The PDK used here is IHP SG13G2 with a modified .lib file: the timing, capacitance and power values were changed, while the .lef, .gds and wire RC files are unchanged. All results below are for the modified .lib, and differ from what the original PDK gives.

--- src/rtl/reset_sequencer.sv ---
// Staged SoC reset sequencer: stretches any reset trigger, then releases channels
// one at a time in index order, and latches the cause of the last reset.
module reset_sequencer #(
    parameter int NUM_CH      = 4,
    parameter int STRETCH     = 16,
    parameter int STAGE_GAP   = 8,
    parameter int CNT_WIDTH   = 8,
    parameter int WDT_TIMEOUT = 1000000,
    parameter int WDT_WIDTH   = 24
) (
    input  logic              clock,
    input  logic              reset,
    input  logic              ext_rst_n_i,
    input  logic              soft_rst_i,
    input  logic              wdt_en_i,
    input  logic              wdt_kick_i,
    output logic [NUM_CH-1:0] rst_o,
    output logic              ready_o,
    output logic [1:0]        rst_cause_o
);
    localparam int IDX_W = (NUM_CH > 1) ? $clog2(NUM_CH) : 1;
    localparam logic [IDX_W-1:0]     LAST_IDX    = IDX_W'(NUM_CH - 1);
    localparam logic [CNT_WIDTH-1:0] STRETCH_END = CNT_WIDTH'(STRETCH - 1);
    localparam logic [CNT_WIDTH-1:0] GAP_END     = CNT_WIDTH'(STAGE_GAP - 1);
    localparam logic [WDT_WIDTH-1:0] WDT_END     = WDT_WIDTH'(WDT_TIMEOUT - 1);
    localparam longint CNT_MAX = (STRETCH > STAGE_GAP) ? STRETCH : STAGE_GAP;

    typedef enum logic [1:0] {HOLD, RELEASE, RUN} state_t;

    state_t               state;
    logic [CNT_WIDTH-1:0] cnt;
    logic [IDX_W-1:0]     idx;
    logic [WDT_WIDTH-1:0] wdt;
    logic                 sync1, sync2;
    logic                 ext_trig, wdt_exp, trig;

    // Pad request is asynchronous; synchroniser idles high (no request).
    always_ff @(posedge clock) begin
        if (reset) begin
            sync1 <= 1'b1;
            sync2 <= 1'b1;
        end else begin
            sync1 <= ext_rst_n_i;
            sync2 <= sync1;
        end
    end

    // A kick on the terminal count suppresses expiry.
    always_comb begin
        ext_trig = ~sync2;
        wdt_exp  = (state == RUN) && wdt_en_i && !wdt_kick_i && (wdt == WDT_END);
        trig     = ext_trig | wdt_exp | soft_rst_i;
    end

    always_ff @(posedge clock) begin
        if (reset) begin
            state       <= HOLD;
            cnt         <= '0;
            idx         <= '0;
            wdt         <= '0;
            rst_o       <= '1;
            ready_o     <= 1'b0;
            rst_cause_o <= 2'b00;
        end else if (trig) begin
            state   <= HOLD;
            cnt     <= '0;
            idx     <= '0;
            wdt     <= '0;
            rst_o   <= '1;
            ready_o <= 1'b0;
            if (ext_trig)     rst_cause_o <= 2'b01;
            else if (wdt_exp) rst_cause_o <= 2'b11;
            else              rst_cause_o <= 2'b10;
        end else begin
            case (state)
                HOLD: begin
                    wdt <= '0;
                    if (cnt == STRETCH_END) begin
                        cnt      <= '0;
                        rst_o[0] <= 1'b0;
                        if (NUM_CH == 1) begin
                            state   <= RUN;
                            ready_o <= 1'b1;
                        end else begin
                            state <= RELEASE;
                            idx   <= IDX_W'(1);
                        end
                    end else begin
                        cnt <= cnt + 1'b1;
                    end
                end
                RELEASE: begin
                    wdt <= '0;
                    if (cnt == GAP_END) begin
                        cnt        <= '0;
                        rst_o[idx] <= 1'b0;
                        idx        <= idx + 1'b1;
                        if (idx == LAST_IDX) begin
                            state   <= RUN;
                            ready_o <= 1'b1;
                        end
                    end else begin
                        cnt <= cnt + 1'b1;
                    end
                end
                RUN: begin
                    if (!wdt_en_i || wdt_kick_i) wdt <= '0;
                    else                         wdt <= wdt + 1'b1;
                end
                default: state <= HOLD;
            endcase
        end
    end

    always_ff @(posedge clock) begin
        assert (CNT_MAX <= (longint'(1) << CNT_WIDTH) &&
                longint'(WDT_TIMEOUT) <= (longint'(1) << WDT_WIDTH))
            else $error("reset_sequencer: CNT_WIDTH or WDT_WIDTH too small");
    end
endmodule

--- config.mk ---
export PLATFORM = ihp-sg13g2
export DESIGN_NAME = reset_sequencer
export DESIGN_NICKNAME = d
export VERILOG_FILES = /design/src/rtl/reset_sequencer.sv
export SDC_FILE = /design/constraint.sdc
export NUM_CORES = 1
export LEC_CHECK = 0
export BUFFER_PORTS_ARGS = -buffer_cell sg13g2_buf_2
export CAP_MARGIN = 20
export CORE_MARGIN = 35
export CORE_UTILIZATION = 60
export DETAILED_ROUTE_END_ITERATION = 7
export GPL_TIMING_DRIVEN = 0
export LIB_FILES = /design/modified/sg13g2_stdcell_typ_1p20V_25C.lib
export MAX_ROUTING_LAYER = Metal4
export PLACE_DENSITY_LB_ADDON = 0.2
export REMOVE_ABC_BUFFERS = 1
export SYNTH_ARGS = -nofsm -noshare
export SYNTH_HDL_FRONTEND = slang
export SYNTH_SLANG_ARGS = --single-unit
--- constraint.sdc ---
create_clock -name clock -period 1.32 [get_ports clock]
set_clock_uncertainty 0.2 [all_clocks]
set_input_delay 0.198 -clock clock [delete_from_list [all_inputs] [get_ports clock]]
set_output_delay 0.198 -clock clock [all_outputs]
set_load 0.005 [all_outputs]
--- ihp-sg13g2_excerpts/config.mk ---
# From ihp-sg13g2/config.mk (excerpt)
# The design's config.mk overrides what is set with ?=.
export DONT_USE_CELLS += \
sg13g2_lgcp_1 \
sg13g2_sighold \
sg13g2_slgcp_1 \
sg13g2_dfrbp_2
export CORE_MARGIN ?= 17.5
export PLACE_DENSITY ?= 0.65
export MIN_ROUTING_LAYER    ?= Metal2
export MAX_ROUTING_LAYER    ?= Metal5
--- ihp-sg13g2_excerpts/tech.lef ---
# From ihp-sg13g2/lef/sg13g2_tech.lef (excerpt)
LAYER Metal1
  TYPE ROUTING ;
  DIRECTION HORIZONTAL ;
  PITCH 0.42 ;
  WIDTH 0.16 ;
END Metal1
LAYER Metal2
  TYPE ROUTING ;
  DIRECTION VERTICAL ;
  PITCH 0.48 ;
  WIDTH 0.20 ;
END Metal2
LAYER Metal3
  TYPE ROUTING ;
  DIRECTION HORIZONTAL ;
  PITCH 0.42 ;
  WIDTH 0.20 ;
END Metal3
LAYER Metal4
  TYPE ROUTING ;
  DIRECTION VERTICAL ;
  PITCH 0.48 ;
  WIDTH 0.20 ;
END Metal4
LAYER Metal5
  TYPE ROUTING ;
  DIRECTION HORIZONTAL ;
  PITCH 0.42 ;
  WIDTH 0.20 ;
END Metal5
# From ihp-sg13g2/lef/sg13g2_stdcell.lef (excerpt)
SITE CoreSite
  CLASS CORE ;
  SIZE 0.48 BY 3.78 ;
END CoreSite
--- ihp-sg13g2_excerpts/setRC.tcl ---
# From ihp-sg13g2/setRC.tcl (excerpt)
# kohm/um and pF/um, for estimates until the routed wires are extracted.
set_layer_rc -layer Metal2 -resistance 2.53519E-03 -capacitance 1.69121E-04
set_layer_rc -layer Metal3 -resistance 1.54329E-03 -capacitance 1.82832E-04
set_layer_rc -layer Metal4 -resistance 6.31424E-04 -capacitance 1.66454E-04
set_layer_rc -layer Metal5 -resistance 6.84051E-04 -capacitance 8.57431E-05
set_wire_rc -signal -resistance 2.07259E-03 -capacitance 1.73072E-04
set_wire_rc -clock -resistance 2.48603E-03 -capacitance 1.44812E-04
--- ihp-sg13g2_excerpts/modified/cells.lib ---
/* modified .lib (not the original values) */
/* Excerpt of the modified library that the flow read. It holds, for a selection of cell families,
   the type with the most total area after synthesis of the first run. Some cells of the worst setup
   path after synthesis of the first run are included. Some of that path's arcs have their delay
   table, with only the index points near the path's slews and loads. Further tables are examples,
   with their first few index points only. Other cells, attributes and tables are omitted. */
/* /design/modified/sg13g2_stdcell_typ_1p20V_25C.lib (modified) */
library (sg13g2_stdcell_typ_1p20V_25C) {
  delay_model : table_lookup;
  capacitive_load_unit (1,pf);
  leakage_power_unit : "1pW";
  time_unit : "1ns";
  voltage_unit : "1V";
  nom_voltage : 1.2;
  power_lut_template (POWER_7x7ds1) {
    variable_1 : input_transition_time;
    variable_2 : total_output_net_capacitance;
  }
  lu_table_template (TIMING_DELAY_7x7ds1) {
    variable_1 : input_net_transition;
    variable_2 : total_output_net_capacitance;
  }
  power_lut_template (passive_POWER_7x1ds1) {
    variable_1 : input_transition_time;
  }
  cell (sg13g2_a21oi_1) {
    area : 9.072;
    cell_leakage_power : 66.3967;
    pin (Y) {
      direction : "output";
      function : "!((A1*A2)+B1)";
      timing () {
        related_pin : "A1";
        timing_sense : negative_unate;
        timing_type : combinational;
        cell_rise (TIMING_DELAY_7x7ds1) {
          index_1 ("0.0186, 0.0966");
          index_2 ("0.001, 0.0234");
          values ( \
            "0.0431574, 0.164407", \
            "0.066836, 0.194269" \
          );
        }
      }
    }
    pin (A1) {
      direction : "input";
      capacitance : 0.00265225;
      rise_capacitance : 0.00262761;
      fall_capacitance : 0.00267689;
    }
    pin (A2) {
      direction : "input";
      capacitance : 0.00268355;
      rise_capacitance : 0.00272432;
      fall_capacitance : 0.00264278;
    }
    pin (B1) {
      direction : "input";
      capacitance : 0.0025329;
      rise_capacitance : 0.00259494;
      fall_capacitance : 0.00247086;
    }
  }
  cell (sg13g2_and2_1) {
    area : 9.072;
    cell_leakage_power : 75.6855;
    pin (X) {
      direction : "output";
      function : "(A*B)";
    }
    pin (A) {
      direction : "input";
      capacitance : 0.00241543;
      rise_capacitance : 0.00241715;
      fall_capacitance : 0.0024137;
    }
    pin (B) {
      direction : "input";
      capacitance : 0.00240931;
      rise_capacitance : 0.00246002;
      fall_capacitance : 0.0023586;
    }
  }
  cell (sg13g2_and3_1) {
    area : 12.7008;
    pin (X) {
      direction : "output";
      function : "(A*B*C)";
      timing () {
        related_pin : "A";
        timing_sense : positive_unate;
        timing_type : combinational;
        cell_rise (TIMING_DELAY_7x7ds1) {
          index_1 ("0.0186, 0.0966");
          index_2 ("0.001, 0.0234, 0.039");
          values ( \
            "0.100688, 0.185369, 0.234608", \
            "0.136304, 0.221556, 0.271117" \
          );
        }
      }
    }
    pin (A) {
      direction : "input";
      capacitance : 0.00240893;
      rise_capacitance : 0.00240217;
      fall_capacitance : 0.00241569;
    }
    pin (B) {
      direction : "input";
      capacitance : 0.00238869;
      rise_capacitance : 0.0024287;
      fall_capacitance : 0.00234868;
    }
    pin (C) {
      direction : "input";
      capacitance : 0.00239636;
      rise_capacitance : 0.00244778;
      fall_capacitance : 0.00234493;
    }
  }
  cell (sg13g2_buf_16) {
    area : 45.36;
    pin (X) {
      direction : "output";
      function : "A";
      timing () {
        related_pin : "A";
        timing_sense : positive_unate;
        timing_type : combinational;
        cell_rise (TIMING_DELAY_7x7ds1) {
          index_1 ("0.0186, 0.0966");
          index_2 ("0.001, 0.3744");
          values ( \
            "0.0369399, 0.0857617", \
            "0.0617826, 0.111392" \
          );
        }
      }
    }
    pin (A) {
      direction : "input";
      capacitance : 0.0122759;
      rise_capacitance : 0.0124818;
      fall_capacitance : 0.0120701;
    }
  }
  cell (sg13g2_buf_8) {
    area : 23.5872;
    cell_leakage_power : 394.833;
    pin (X) {
      direction : "output";
      function : "A";
    }
    pin (A) {
      direction : "input";
      capacitance : 0.00616736;
      rise_capacitance : 0.00627037;
      fall_capacitance : 0.00606436;
    }
  }
  cell (sg13g2_dfrbpq_1) {
    area : 48.9888;
    cell_leakage_power : 490.095;
    pin (Q) {
      direction : "output";
      function : "IQ";
      timing () {
        related_pin : "CLK";
        timing_sense : non_unate;
        timing_type : rising_edge;
        cell_rise (TIMING_DELAY_7x7ds1) {
          index_1 ("0.0186, 0.0966, 0.174");
          index_2 ("0.001, 0.0234");
          values ( \
            "0.106292, 0.150658", \
            "0.13184, 0.176597", \
            "0.149295, 0.19397" \
          );
        }
      }
    }
    pin (CLK) {
      direction : "input";
      capacitance : 0.0026312;
      rise_capacitance : 0.00282088;
      fall_capacitance : 0.00240989;
      internal_power () {
        rise_power (passive_POWER_7x1ds1) {
          index_1 ("0.0186, 0.0966, 0.174");
          values ( \
            "0.0111573, 0.0107671, 0.0107938" \
          );
        }
      }
    }
    pin (D) {
      direction : "input";
      capacitance : 0.00134864;
      rise_capacitance : 0.00133905;
      fall_capacitance : 0.00135823;
    }
    pin (RESET_B) {
      direction : "input";
      capacitance : 0.00483233;
      rise_capacitance : 0.00484176;
      fall_capacitance : 0.00482446;
    }
    ff (IQ,IQN) {
      clear : "RESET_B'";
      clocked_on : "CLK";
      next_state : "D";
    }
  }
  cell (sg13g2_inv_1) {
    area : 5.4432;
    cell_leakage_power : 49.7725;
    pin (Y) {
      direction : "output";
      function : "!(A)";
      timing () {
        related_pin : "A";
        timing_sense : negative_unate;
        timing_type : combinational;
        cell_rise (TIMING_DELAY_7x7ds1) {
          index_1 ("0.0186, 0.0966, 0.174");
          index_2 ("0.001, 0.0234");
          values ( \
            "0.0166574, 0.0687665", \
            "0.0322651, 0.103177", \
            "0.040062, 0.130434" \
          );
        }
      }
    }
    pin (A) {
      direction : "input";
      capacitance : 0.00249468;
      rise_capacitance : 0.0025397;
      fall_capacitance : 0.00244967;
    }
  }
  cell (sg13g2_nand4_1) {
    area : 10.8864;
    cell_leakage_power : 75.0889;
    pin (Y) {
      direction : "output";
      function : "!(A*B*C*D)";
      timing () {
        related_pin : "C";
        timing_sense : negative_unate;
        timing_type : combinational;
        cell_fall (TIMING_DELAY_7x7ds1) {
          index_1 ("0.0186, 0.0966");
          index_2 ("0.001, 0.0234");
          values ( \
            "0.0823573, 0.267399", \
            "0.109034, 0.298586" \
          );
        }
      }
      internal_power () {
        related_pin : "D";
        rise_power (POWER_7x7ds1) {
          index_1 ("0.0186, 0.0966");
          index_2 ("0.001, 0.0234");
          values ( \
            "0.00181962, 0.00179039", \
            "0.00166198, 0.00172553" \
          );
        }
      }
    }
    pin (A) {
      direction : "input";
      capacitance : 0.00206714;
      rise_capacitance : 0.00208978;
      fall_capacitance : 0.0020445;
    }
    pin (B) {
      direction : "input";
      capacitance : 0.00216744;
      rise_capacitance : 0.00223703;
      fall_capacitance : 0.00209786;
    }
    pin (C) {
      direction : "input";
      capacitance : 0.00218093;
      rise_capacitance : 0.00225966;
      fall_capacitance : 0.0021022;
    }
    pin (D) {
      direction : "input";
      capacitance : 0.00215952;
      rise_capacitance : 0.00224731;
      fall_capacitance : 0.00207174;
    }
  }
  cell (sg13g2_nor2_1) {
    area : 7.2576;
    cell_leakage_power : 95.362;
    pin (Y) {
      direction : "output";
      function : "!(A+B)";
    }
    pin (A) {
      direction : "input";
      capacitance : 0.00307109;
      rise_capacitance : 0.0030423;
      fall_capacitance : 0.00309987;
    }
    pin (B) {
      direction : "input";
      capacitance : 0.00294825;
      rise_capacitance : 0.0030227;
      fall_capacitance : 0.00287379;
    }
  }
  cell (sg13g2_nor2_2) {
    area : 10.8864;
    pin (Y) {
      direction : "output";
      function : "!(A+B)";
      timing () {
        related_pin : "A";
        timing_sense : negative_unate;
        timing_type : combinational;
        cell_fall (TIMING_DELAY_7x7ds1) {
          index_1 ("0.0186, 0.0966, 0.174");
          index_2 ("0.001, 0.0234");
          values ( \
            "0.0191523, 0.0411617", \
            "0.0396008, 0.0744925", \
            "0.051102, 0.0970283" \
          );
        }
      }
    }
    pin (A) {
      direction : "input";
      capacitance : 0.00586135;
      rise_capacitance : 0.00581518;
      fall_capacitance : 0.00590753;
    }
    pin (B) {
      direction : "input";
      capacitance : 0.00566036;
      rise_capacitance : 0.00580863;
      fall_capacitance : 0.00551209;
    }
  }
  cell (sg13g2_o21ai_1) {
    area : 9.072;
    cell_leakage_power : 65.8528;
    pin (Y) {
      direction : "output";
      function : "!((A1+A2)*B1)";
      timing () {
        related_pin : "A1";
        timing_sense : negative_unate;
        timing_type : combinational;
        cell_rise (TIMING_DELAY_7x7ds1) {
          index_1 ("0.0186, 0.0966");
          index_2 ("0.001, 0.0234");
          values ( \
            "0.0641678, 0.214682", \
            "0.0915344, 0.245791" \
          );
        }
      }
    }
    pin (A1) {
      direction : "input";
      capacitance : 0.00310183;
      rise_capacitance : 0.00318705;
      fall_capacitance : 0.00301661;
    }
    pin (A2) {
      direction : "input";
      capacitance : 0.00307335;
      rise_capacitance : 0.00324534;
      fall_capacitance : 0.00290137;
    }
    pin (B1) {
      direction : "input";
      capacitance : 0.00295286;
      rise_capacitance : 0.00303565;
      fall_capacitance : 0.00287007;
    }
  }
  cell (sg13g2_or2_1) {
    area : 9.072;
    cell_leakage_power : 116.044;
    pin (X) {
      direction : "output";
      function : "(A+B)";
      timing () {
        related_pin : "A";
        timing_sense : positive_unate;
        timing_type : combinational;
        cell_rise (TIMING_DELAY_7x7ds1) {
          index_1 ("0.0186, 0.0966");
          index_2 ("0.001, 0.0234, 0.039");
          values ( \
            "0.035511, 0.0770748, 0.104438", \
            "0.0589242, 0.100818, 0.128214" \
          );
        }
      }
    }
    pin (A) {
      direction : "input";
      capacitance : 0.00190094;
      rise_capacitance : 0.00189366;
      fall_capacitance : 0.00190821;
    }
    pin (B) {
      direction : "input";
      capacitance : 0.00176878;
      rise_capacitance : 0.0018087;
      fall_capacitance : 0.00172886;
    }
  }
  cell (sg13g2_tiehi) {
    area : 7.2576;
    cell_leakage_power : 48.7755;
    pin (L_HI) {
      direction : "output";
      function : "1";
    }
  }
  cell (sg13g2_xor2_1) {
    area : 14.5152;
    cell_leakage_power : 110.89;
    pin (X) {
      direction : "output";
      function : "(A^B)";
      timing () {
        related_pin : "A";
        timing_sense : non_unate;
        timing_type : combinational;
        cell_rise (TIMING_DELAY_7x7ds1) {
          index_1 ("0.0186, 0.0966, 0.174");
          index_2 ("0.001, 0.0234, 0.039");
          values ( \
            "0.0463937, 0.150627, 0.222016", \
            "0.0689983, 0.176776, 0.248397", \
            "0.0828315, 0.198788, 0.271009" \
          );
        }
      }
      internal_power () {
        related_pin : "B";
        rise_power (POWER_7x7ds1) {
          index_1 ("0.0186, 0.0966");
          index_2 ("0.001, 0.0234, 0.039");
          values ( \
            "0.00801527, 0.00754299, 0.00729882", \
            "0.00722923, 0.00716661, 0.00700885" \
          );
        }
      }
    }
    pin (A) {
      direction : "input";
      capacitance : 0.00448131;
      rise_capacitance : 0.00453465;
      fall_capacitance : 0.00442797;
    }
    pin (B) {
      direction : "input";
      capacitance : 0.00400578;
      rise_capacitance : 0.00406908;
      fall_capacitance : 0.00394247;
    }
  }
}
# results with the modified .lib
# The excerpt's cells in the synthesized netlist of the first run
[synth_cell_usage]
columns = ["cell", "count", "area_um2"]
rows = [
  ["dfrbpq_1", 45, 2204.5],
  ["xor2_1", 19, 275.8],
  ["nand4_1", 16, 174.2],
  ["nor2_1", 22, 159.7],
  ["a21oi_1", 13, 117.9],
  ["nor2_2", 10, 108.9],
  ["and2_1", 8, 72.6],
  ["buf_8", 3, 70.8],
  ["and3_1", 5, 63.5],
  ["buf_16", 1, 45.4],
  ["or2_1", 4, 36.3],
  ["inv_1", 6, 32.7],
  ["o21ai_1", 1, 9.1],
  ["tiehi", 1, 7.3],
  ["other types (16)", 83, 850.8],
  ["total", 237, 4229.2],
]

# Cell delays on the worst setup path before layout of the first run
# No wires, ideal clock.
[synth_path_start]
path_kind = "register to register"
launch_clock_arrival_ns = 0.0000
[synth_arcs]
columns = ["cell", "pins", "edges", "in_slew_ns", "load_pF", "arc_delay_ns"]
rows = [
  ["dfrbpq_1", "CLK to Q", "rise to rise", 0.0000, 0.0132, 0.1243],
  ["and3_1", "A to X", "rise to rise", 0.0436, 0.0068, 0.1339],
  ["and4_2", "D to X", "rise to rise", 0.0523, 0.0133, 0.2319],
  ["nand4_1", "C to Y", "rise to fall", 0.0696, 0.0114, 0.1871],
  ["nand4_1", "C to Y", "fall to rise", 0.1675, 0.0063, 0.1073],
  ["buf_8", "A to X", "rise to rise", 0.0782, 0.0368, 0.0653],
  ["buf_16", "A to X", "rise to rise", 0.0226, 0.0582, 0.0457],
  ["nor2_2", "A to Y", "rise to fall", 0.0188, 0.0014, 0.0196],
]
[synth_path_end]
t_arrival_ns = 0.9151
required_ns = 1.0405
slack_ns = 0.1254

# results with the modified .lib
==> flow_metrics.env, run 1 <==
export IMPL_ios=13
export IMPL_finalMaxSlewViolations=0
export IMPL_worst_slew_pin_slew_ps=214
export IMPL_drtIter0Drc=110
export IMPL_ys_types=30
export IMPL_first_pass_iters=4
export IMPL_fmax_mhz=803
export IMPL_final_area_mm2=0.00488
export IMPL_hold_viol_final=0
export IMPL_p_per_area_mw_per_mm2=518
export IMPL_final_nets=321
export IMPL_seq_area_frac_synth_pct=52.1
export IMPL_start_kind="input pin"
export IMPL_port_buffers=12
export IMPL_path_clk_slew_ps=30
export IMPL_setup_ws_ps=75.4
export IMPL_post_place_ws_ps=-440
export IMPL_clock_sinks=45
export IMPL_placed_area_mm2=0.00457
export IMPL_p_leak_nw=108
export IMPL_period_needed_ps=1240
export IMPL_avgSynthCellArea_um2=17.8
export IMPL_arrival_ps=1100
export IMPL_n_antenna_cell=0
export IMPL_maxCapViolCount=0
export IMPL_hpwlAfterDp_um=4710
export IMPL_setup_viol=0
export IMPL_cts_tree="done"
export IMPL_fin_crit_sh_pct=94.3
export IMPL_drv_fanout=0
export IMPL_clockBufferDepth=2
export IMPL_core_area_mm2=0.00663
export IMPL_yosysWarnings=1
export IMPL_path_cells="dlygate4sd3_1 > buf_2 > nand2b_1 > nor2_1 > nand4_1 > buf_4 > buf_2 > nor2_1"
export IMPL_ir_drop_uv=4490
export IMPL_grt_usage_pct=5.17
export IMPL_netlist_area_mm2=0.00423
export IMPL_crit_buf_inv=4
export IMPL_tap_cells=0
export IMPL_wl_per_cell_um=20.3
export IMPL_grt_antenna_before_repair=0
export IMPL_die_width_um=154
export IMPL_outcome="completed"
export IMPL_viasPerCell=5.61
export IMPL_cts_htree_levels=3
export IMPL_slowest_delay_ps=230
export IMPL_detail_route_antenna_nets=0
export IMPL_drc=0
export IMPL_wl_um=6410
export IMPL_ys_ff_latch=45
export IMPL_drive_above_1_share_pct=14.9
export IMPL_dieArea_mm2=0.0237
export IMPL_grt_pass1_vias=1839
export IMPL_rows=21
export IMPL_cp_required_ps=1170
export IMPL_max_slew_margin_pct=91.5
export IMPL_critPathMaxFanout=8
export IMPL_vias=1774
export IMPL_syn_to_final_growth_pct=15.5
export IMPL_die_h_um=154
export IMPL_clk_latency_ps=140
export IMPL_cts_root_buf="buf_4"
export IMPL_hp_class="reg -> reg"
export IMPL_end_kind="register"
export IMPL_syn_instance_count=237
export IMPL_gp_congestion=0.596
export IMPL_grt_overflow=0
export IMPL_grt_pass1_wl_um=10500
export IMPL_worst_setup_path_type="in -> reg"
export IMPL_grt_max_degree=9
export IMPL_cpMaxStageDelayCell="dlygate4sd3_1"
export IMPL_floorplan_initialDensity_pct=63.8
export IMPL_cts_buffers=9
export IMPL_critPathTopFamily="buffers and inverters"
export IMPL_post_route_util_pct=73.7
==> timing repair <==
item | in CTS | in global routing
gates resized for setup | 4 | 4
endpoints found under the setup margin | 41 | 29
hold buffers | 3 | 0
pin swaps | 5 | 3
setup buffers | 5 | 4
gates cloned | 0 | 0
hold endpoints to repair | 3 | 0
==> layout by cell type (no fill, tap or decap), types with 4 or more instances in the layout <==
| master | Yosys | routed |
|---|---|---|
| buf_2 | 0 | 16 |
| nor3_1 | 9 | 7 |
| nand3_1 | 15 | 15 |
| xor2_1 | 19 | 19 |
| dfrbpq_1 | 45 | 45 |
| nand2b_1 | 5 | 5 |
| inv_1 | 6 | 6 |
| xnor2_1 | 6 | 6 |
| and3_1 | 5 | 5 |
| buf_4 | 0 | 13 |
| nand4_1 | 16 | 16 |
| nand2_1 | 13 | 13 |
| and2_1 | 8 | 8 |
| nor4_1 | 4 | 4 |
| buf_1 | 6 | 13 |
| a22oi_1 | 4 | 4 |
| nor2b_1 | 7 | 6 |
| nor2_1 | 22 | 22 |
| a21oi_1 | 13 | 13 |
| tiehi | 1 | 45 |
| nor2_2 | 10 | 10 |
| a21o_1 | 5 | 5 |
| or2_1 | 4 | 4 |
==> worst register-to-register path, stage by stage (launching register included) <==
cell and delay, ps:
dfrbpq_1 150, and3_1 150, and4_2 210, nand4_1 130, buf_1 60, nand4_1 60, buf_4 90, buf_2 80
nor2_1 40
==> worst paths after layout <==
path / slack [ps] / from / cells after the start / to
setup / recovery: 80 / reset / 8 / wdt[2]
hold / removal: 5 / ready_o / 2 / ready_o
setup reg to reg: 80 / wdt[14] / 8 / wdt[2]
hold reg to reg: 5 / ready_o / 2 / ready_o
==> stage by stage <==
step	TNS, ps	std cells	hold WS [ps]	power [mW]
after detailed placement	-10140	293	-14.8	1.91
after CTS	0	313	7.49	2.55
after global placement	-16620	283	-22.1	1.91
final	0	316	5.46	2.53
after floorplan	-5000	271	-26.3	1.89
after global routing	-8.26	316	27.0	2.60
==> power by group <==
| part | internal, mW | switching [mW] |
|---|---|---|
| registers | 1.85 | 0.00302 |
| clock network | 0.346 | 0.278 |
| logic | 0.0180 | 0.0303 |
| total | 2.22 | 0.312 |
==> per-layer routing <==
metal / up-vias / wire length [µm] / track usage [%]
Metal1: 969 / - / -
Metal2: 755 / 3330 / 9.13
Metal3: 50 / 2880 / 6.12
Metal4: 0 / 198 / 0
Metal5: - / 0 / -
==> cell usage after synthesis <==
master     n  area [µm²]
dfrbpq_1  45        2200
nand2_2    1        10.9
and2_1     8        72.6
a221oi_1   1        14.5
inv_1      6        32.7
buf_8      3        70.8
buf_1      6        43.5
nand3b_1   1        12.7
nand2_1   13        94.3
o21ai_1    1        9.07
buf_16     1        45.4
nor2_2    10         109
or2_1      4        36.3
nand3_1   15         136
nor2_1    22         160
nor4_2     3        65.3
a21oi_1   13         118
and4_1     2        29.0
xnor2_1    6        87.1
and4_2     1        16.3
a21o_1     5        63.5
nand2b_1   5        45.4
xor2_1    19         276
a22oi_1    4        43.4
nor4_1     4        43.5
and3_1     5        63.5
nand4_1   16         174
nor3_1     9        81.6
nor2b_1    7        63.5
tiehi      1        7.26
==> cell type report <==
cell class | instances | area (µm²)
Timing Repair Buffer | 33 | 303
Clock buffer | 12 | 174
Inverter | 6 | 32.7
Fill cell | 306 | 1750
Tie cell | 45 | 327
Multi-Input combinational cell | 175 | 1840
Sequential cell | 45 | 2200
==> sequential cells by signal, indices dropped and copies added (netlist names) <==
name / flops
wdt: 24
sync1: 1
rst_o: 4
state: 2
sync2: 1
rst_cause_o: 2
idx: 2
ready_o: 1
cnt: 8
==> cells by family after synthesis <==
kind of cell    after synthesis  share of synthesized area, %
buf+inv                      16                          4.55
other cells                   1                         0.172
simple gates                126                          28.7
xor+xnor                     25                          8.58
compound gates               24                          5.87
flops                        45                          52.1
(Power assumes the default switching activity.)
==> run 2, diff against run 1 <==
- BUFFER_PORTS_ARGS: -buffer_cell sg13g2_buf_2 -> -buffer_cell sg13g2_buf_4
# results with the modified .lib
==> run 2 against run 1 <==
Net effect: largest power group unchanged; final area rose by 1.7%; die area did not move; sequential share of layout area fell by 0.74 points; core utilization rose by 1.2 points; critical path type is now reg -> reg; sequential cell count did not move; hold slack improved by 4.8 ps; first-iteration DRC count rose by 5.5%; routed wire length barely moved.
==> flow_metrics.env, run 2 (synthesis results as in run 1) <==
export IMPL_ir_drop_uv=9530
export IMPL_hpwlAfterDp_um=4690
export IMPL_cpMaxStageDelayCell="and4_2"
export IMPL_cts_tree="done"
export IMPL_rrSetupSlack_ps=50
export IMPL_grt_max_degree=9
export IMPL_drc=0
export IMPL_critPathTopFamily="simple AND/OR/NAND/NOR gates"
export IMPL_largest_reg_flops=24
export IMPL_gp_congestion=0.594
export IMPL_floorplan_initialDensity_pct=63.8
export IMPL_hold_viol_final=0
export IMPL_wl_um=6400
export IMPL_port_buffers=12
export IMPL_period_needed_ps=1270
export IMPL_finalMaxSlewViolations=0
export IMPL_grt_usage_pct=5.13
export IMPL_ios=13
export IMPL_wl_per_cell_um=20.1
export IMPL_drive_above_1_share_pct=14.7
export IMPL_grt_overflow=0
export IMPL_finalSetupTns_ps=0
export IMPL_seqCellArea_mm2=0.00220
export IMPL_hold_slack_ps=10.2
export IMPL_r2r_start="wdt[14]"
export IMPL_setup_viol=0
export IMPL_syn_to_final_growth_pct=17.4
export IMPL_max_slew_margin_pct=91.4
export IMPL_clk_latency_ps=130
export IMPL_arrival_ps=1120
export IMPL_grt_pass1_vias=1817
export IMPL_crit_buf_inv=3
export IMPL_die_width_um=154
export IMPL_whs_endpoint="ready_o"
export IMPL_grt_pass1_wl_um=10400
export IMPL_slowest_delay_ps=220
export IMPL_start_kind="register"
export IMPL_clock_sinks=45
export IMPL_min_from="ready_o"
export IMPL_n_antenna_cell=0
export IMPL_worst_setup_path_type="reg -> reg"
export IMPL_grt_antenna_before_repair=0
export IMPL_drv_fanout=0
export IMPL_reg_top3="wdt (24), cnt (8), rst_o (4)"
export IMPL_die_h_um=154
export IMPL_worst_slew_pin_slew_ps=216
export IMPL_first_pass_iters=4
export IMPL_min_path_cells=2
export IMPL_nFillCells=296
export IMPL_fmax_mhz=789
export IMPL_detail_route_antenna_nets=0
export IMPL_hp_class="reg -> reg"
export IMPL_maxCapViolCount=0
export IMPL_cp_required_ps=1180
export IMPL_viasPerCell=5.64
export IMPL_cts_htree_levels=3
export IMPL_final_nets=324
export IMPL_vias=1799
export IMPL_critPathMaxFanout=8
export IMPL_drtIter0Drc=116
export IMPL_p_per_area_mw_per_mm2=509
export IMPL_end_kind="register"
export IMPL_r2r_end="wdt[3]"
export IMPL_core_area_mm2=0.00663
export IMPL_cts_root_buf="buf_4"
export IMPL_path_cells="and3_1 > and4_2 > nand4_1 > buf_1 > nand4_1 > buf_2 > buf_2 > nor2_1"
export IMPL_p_leak_nw=107
export IMPL_dieArea_mm2=0.0237
export IMPL_multi_input_area_mm2=0.00184
export IMPL_reg2reg_depth=8
export IMPL_outcome="completed"
export IMPL_final_cell_mix="45 x dfrbpq_1, 45 x tiehi, 24 x buf_4"
export IMPL_rows=21
export IMPL_path_clk_slew_ps=30
export IMPL_top_register="wdt"
export IMPL_tap_cells=0
export IMPL_cts_buffers=9
export IMPL_clockBufferDepth=2
export IMPL_fin_crit_sh_pct=96.1
[run 2: cell count changes in the layout (fill, tap and decap cells not counted), sizes merged]
| cell | previous run | this run |
|---|---|---|
| buf | 42 | 45 |
[run 2: worst max-delay path by stage]
| stage | startpoint | to | slack (ps) | cells after the start |
|---|---|---|---|---|
| after floorplan | wdt[14] | wdt[1] | -290 | 5 |
| after global placement | wdt_en_i | wdt[4] | -710 | 6 |
| after detailed placement | wdt[3] | wdt[3] | -390 | 7 |
| after CTS | wdt[14] | rst_o[3] | 4 | 8 |
| after global routing | wdt[14] | wdt[2] | -9 | 8 |
| final | wdt[14] | wdt[3] | 50 | 8 |
[run 2: worst min-delay path: cells and delay by family (launching register included)]
kind | cells | cell delay [ps]
flops | 1 | 120
compound gates | 1 | 50
buf+inv | 1 | 20
[run 2: final cells by class]
class,instances,share of cell area (%)
clock buffers,12,3.51
inverters,6,0.658
multi-input cells,175,37.1
flip-flops and latches,45,44.4
tie cells,45,6.58
repair buffers,36,7.75
[run 2: what timing repair did]
item,CTS,global route
endpoints found under the setup margin,41,29
setup buffers,6,6
hold buffers,3,0
pin swaps,5,2
hold endpoints to repair,3,0
gates resized for setup,5,3
[run 2: layer usage]
layer | part of all wire [%] | wire length, µm | track usage, %
Metal2 | 52 | 3320 | 9.09
Metal3 | 44 | 2830 | 6.02
Metal4 | 4.0 | 255 | 0.0370
Metal5 | 0 | 0 | -
[run 2: where the power goes]
group	switching [mW]	internal [mW]	total (mW)
clock network	0.273	0.346	0.619
registers	0.00305	1.85	1.85
logic	0.0301	0.0227	0.0528
[run 2: per-stage QoR]
step	utilization [%]	power (mW)	cells	area, µm²	setup slack [ps]
2_1_floorplan	-	1.89	271	4390	-285
3_3_place_gp	68.8	1.91	283	4560	-708
3_5_place_dp	69.9	1.92	293	4640	-390
4_1_cts	74.1	2.54	314	4910	3.79
5_1_grt	74.9	2.60	319	4970	-9.43
6_report	74.9	2.53	319	4970	51.9
==> run 3, diff against run 2 <==
- GPL_TIMING_DRIVEN: 0 -> not set
# results with the modified .lib
==> run 3 against run 2 <==
Net effect: clock-buffer cell count stayed put; critical path depth is 3 lower; die area stayed put; global-route usage is 0.096 points lower; clock power hardly changed; core utilization is 0.47 points lower; sequential share of layout area is 0.28 points higher; routed wire length is 6.3% lower; largest cell class unchanged; highest routed layer unchanged.
==> flow_metrics.env, run 3 (synthesis results as in run 1) <==
export IMPL_wl_um=6000
export IMPL_die_width_um=154
export IMPL_r2r_end="rst_o[3]"
export IMPL_setup_ws_ps=96.3
export IMPL_reg2reg_depth=5
export IMPL_r2r_start="cnt[4]"
export IMPL_path_clk_slew_ps=30
export IMPL_grt_pass1_wl_um=10100
export IMPL_finalMaxSlewViolations=0
export IMPL_hpwlAfterDp_um=4630
export IMPL_arrival_ps=1080
export IMPL_n_antenna_cell=0
export IMPL_post_route_util_pct=74.4
export IMPL_dieArea_mm2=0.0237
export IMPL_p_leak_nw=106
export IMPL_min_path_cells=2
export IMPL_outcome="completed"
export IMPL_core_area_mm2=0.00663
export IMPL_max_slew_margin_pct=92.2
export IMPL_fin_crit_sh_pct=92.7
export IMPL_syn_to_final_growth_pct=16.7
export IMPL_drtIter0Drc=107
export IMPL_fmax_mhz=817
export IMPL_clock_sinks=45
export IMPL_grt_max_degree=9
export IMPL_drive_above_1_share_pct=12.9
export IMPL_grt_overflow=0
export IMPL_start_kind="register"
export IMPL_reg_top3="wdt (24), cnt (8), rst_o (4)"
export IMPL_rrSetupSlack_ps=100
export IMPL_critPathMaxFanout=6
export IMPL_clk_latency_ps=130
export IMPL_path_cells="nor4_2 > nand4_1 > nor3_1 > nand3_1 > a21o_1"
export IMPL_hold_viol_final=0
export IMPL_grt_pass1_vias=1830
export IMPL_cpMaxStageDelayCell="nand4_1"
export IMPL_grt_usage_pct=5.03
export IMPL_grt_antenna_before_repair=0
export IMPL_maxCapViolCount=0
export IMPL_cts_htree_levels=3
export IMPL_largest_reg_flops=24
export IMPL_clockBufferDepth=2
export IMPL_cts_tree="done"
export IMPL_detail_route_antenna_nets=0
export IMPL_power_mw=2.52
export IMPL_period_needed_ps=1220
export IMPL_drc=0
export IMPL_drv_fanout=0
export IMPL_setup_viol=0
export IMPL_hp_class="reg -> reg"
export IMPL_cp_required_ps=1180
export IMPL_slowest_delay_ps=200
export IMPL_end_kind="register"
export IMPL_port_buffers=12
export IMPL_p_per_area_mw_per_mm2=511
export IMPL_top_register="wdt"
export IMPL_critPathTopFamily="simple AND/OR/NAND/NOR gates"
export IMPL_post_place_ws_ps=11.2
export IMPL_cts_buffers=9
export IMPL_die_h_um=154
export IMPL_ir_drop_uv=4230
export IMPL_worst_setup_path_type="reg -> reg"
export IMPL_gp_congestion=0.602
export IMPL_grt_setup_unrepaired="false"
export IMPL_rows=21
export IMPL_min_from="ready_o"
export IMPL_first_pass_iters=5
export IMPL_final_nets=323
export IMPL_whs_endpoint="ready_o"
export IMPL_viasPerCell=5.62
export IMPL_wl_per_cell_um=18.9
export IMPL_cts_root_buf="buf_4"
export IMPL_vias=1787
export IMPL_ios=13
export IMPL_crit_buf_inv=0
export IMPL_final_cell_mix="45 x dfrbpq_1, 45 x tiehi, 24 x buf_4"
export IMPL_floorplan_initialDensity_pct=63.8
export IMPL_tap_cells=0
export IMPL_worst_slew_pin_slew_ps=197
-- run 3: changes by cell type in the layout (fill, tap and decap cells not counted) --
| cell | before | now |
|---|---|---|
| nor3_1 | 7 | 9 |
| buf_2 | 5 | 2 |
| buf_1 | 16 | 18 |
| nor3_2 | 2 | 0 |
| nor2b_2 | 1 | 0 |
| nor2b_1 | 6 | 7 |
-- run 3: worst max path at each step --
| stage | cells after the start | start | end | slack, ps |
|---|---|---|---|---|
| after global routing | 5 | cnt[4] | idx[1] | 3 |
| after detailed placement | 6 | wdt[14] | cnt[0] | 10 |
| after floorplan | 5 | wdt[14] | wdt[1] | -290 |
| after CTS | 6 | wdt[14] | cnt[0] | 4 |
| after global placement | 6 | wdt[14] | cnt[0] | 60 |
| final | 5 | cnt[4] | rst_o[3] | 100 |
-- run 3: repair_timing --
action,4_1_cts,5_1_grt
gates resized for setup,0,0
hold endpoints to repair,3,0
hold buffers,3,0
setup buffers,0,2
endpoints found under the setup margin,0,35
-- run 3: tightest hold or removal path: stages, from the launching register on --
cell and delay [ps]:
dfrbpq_1 120, inv_1 20, a21oi_1 40
-- run 3: layout make-up --
type / count / area (µm²)
Fill cell: 304 / 1690
Multi-Input combinational cell: 175 / 1830
Tie cell: 45 / 327
Timing Repair Buffer: 35 / 372
Sequential cell: 45 / 2200
Inverter: 6 / 32.7
Clock buffer: 12 / 174
-- run 3: where the power goes --
group	total (mW)	switching, mW	internal (mW)
clock	0.616	0.270	0.346
sequential	1.85	0.00273	1.85
combinational	0.0530	0.0296	0.0233
-- run 3: metrics by stage --
step           setup TNS [ps]  hold slack (ps)  instance area, µm²  cells
4_1_cts                     0             6.21                4920    316
3_3_place_gp                0            -23.5                4700    301
3_5_place_dp                0            -15.9                4700    301
5_1_grt                     0             2.89                4940    318
6_report                    0             6.32                4940    318
2_1_floorplan           -5000            -26.3                4390    271
-- run 3: per-layer routing --
| layer | GRT usage [%] | share of wire (%) | wire (µm) |
|---|---|---|---|
| Metal2 | 8.52 | 50 | 3030 |
| Metal3 | 6.25 | 47 | 2820 |
| Metal4 | 0 | 2.6 | 155 |
| Metal5 | - | 0 | 0 |
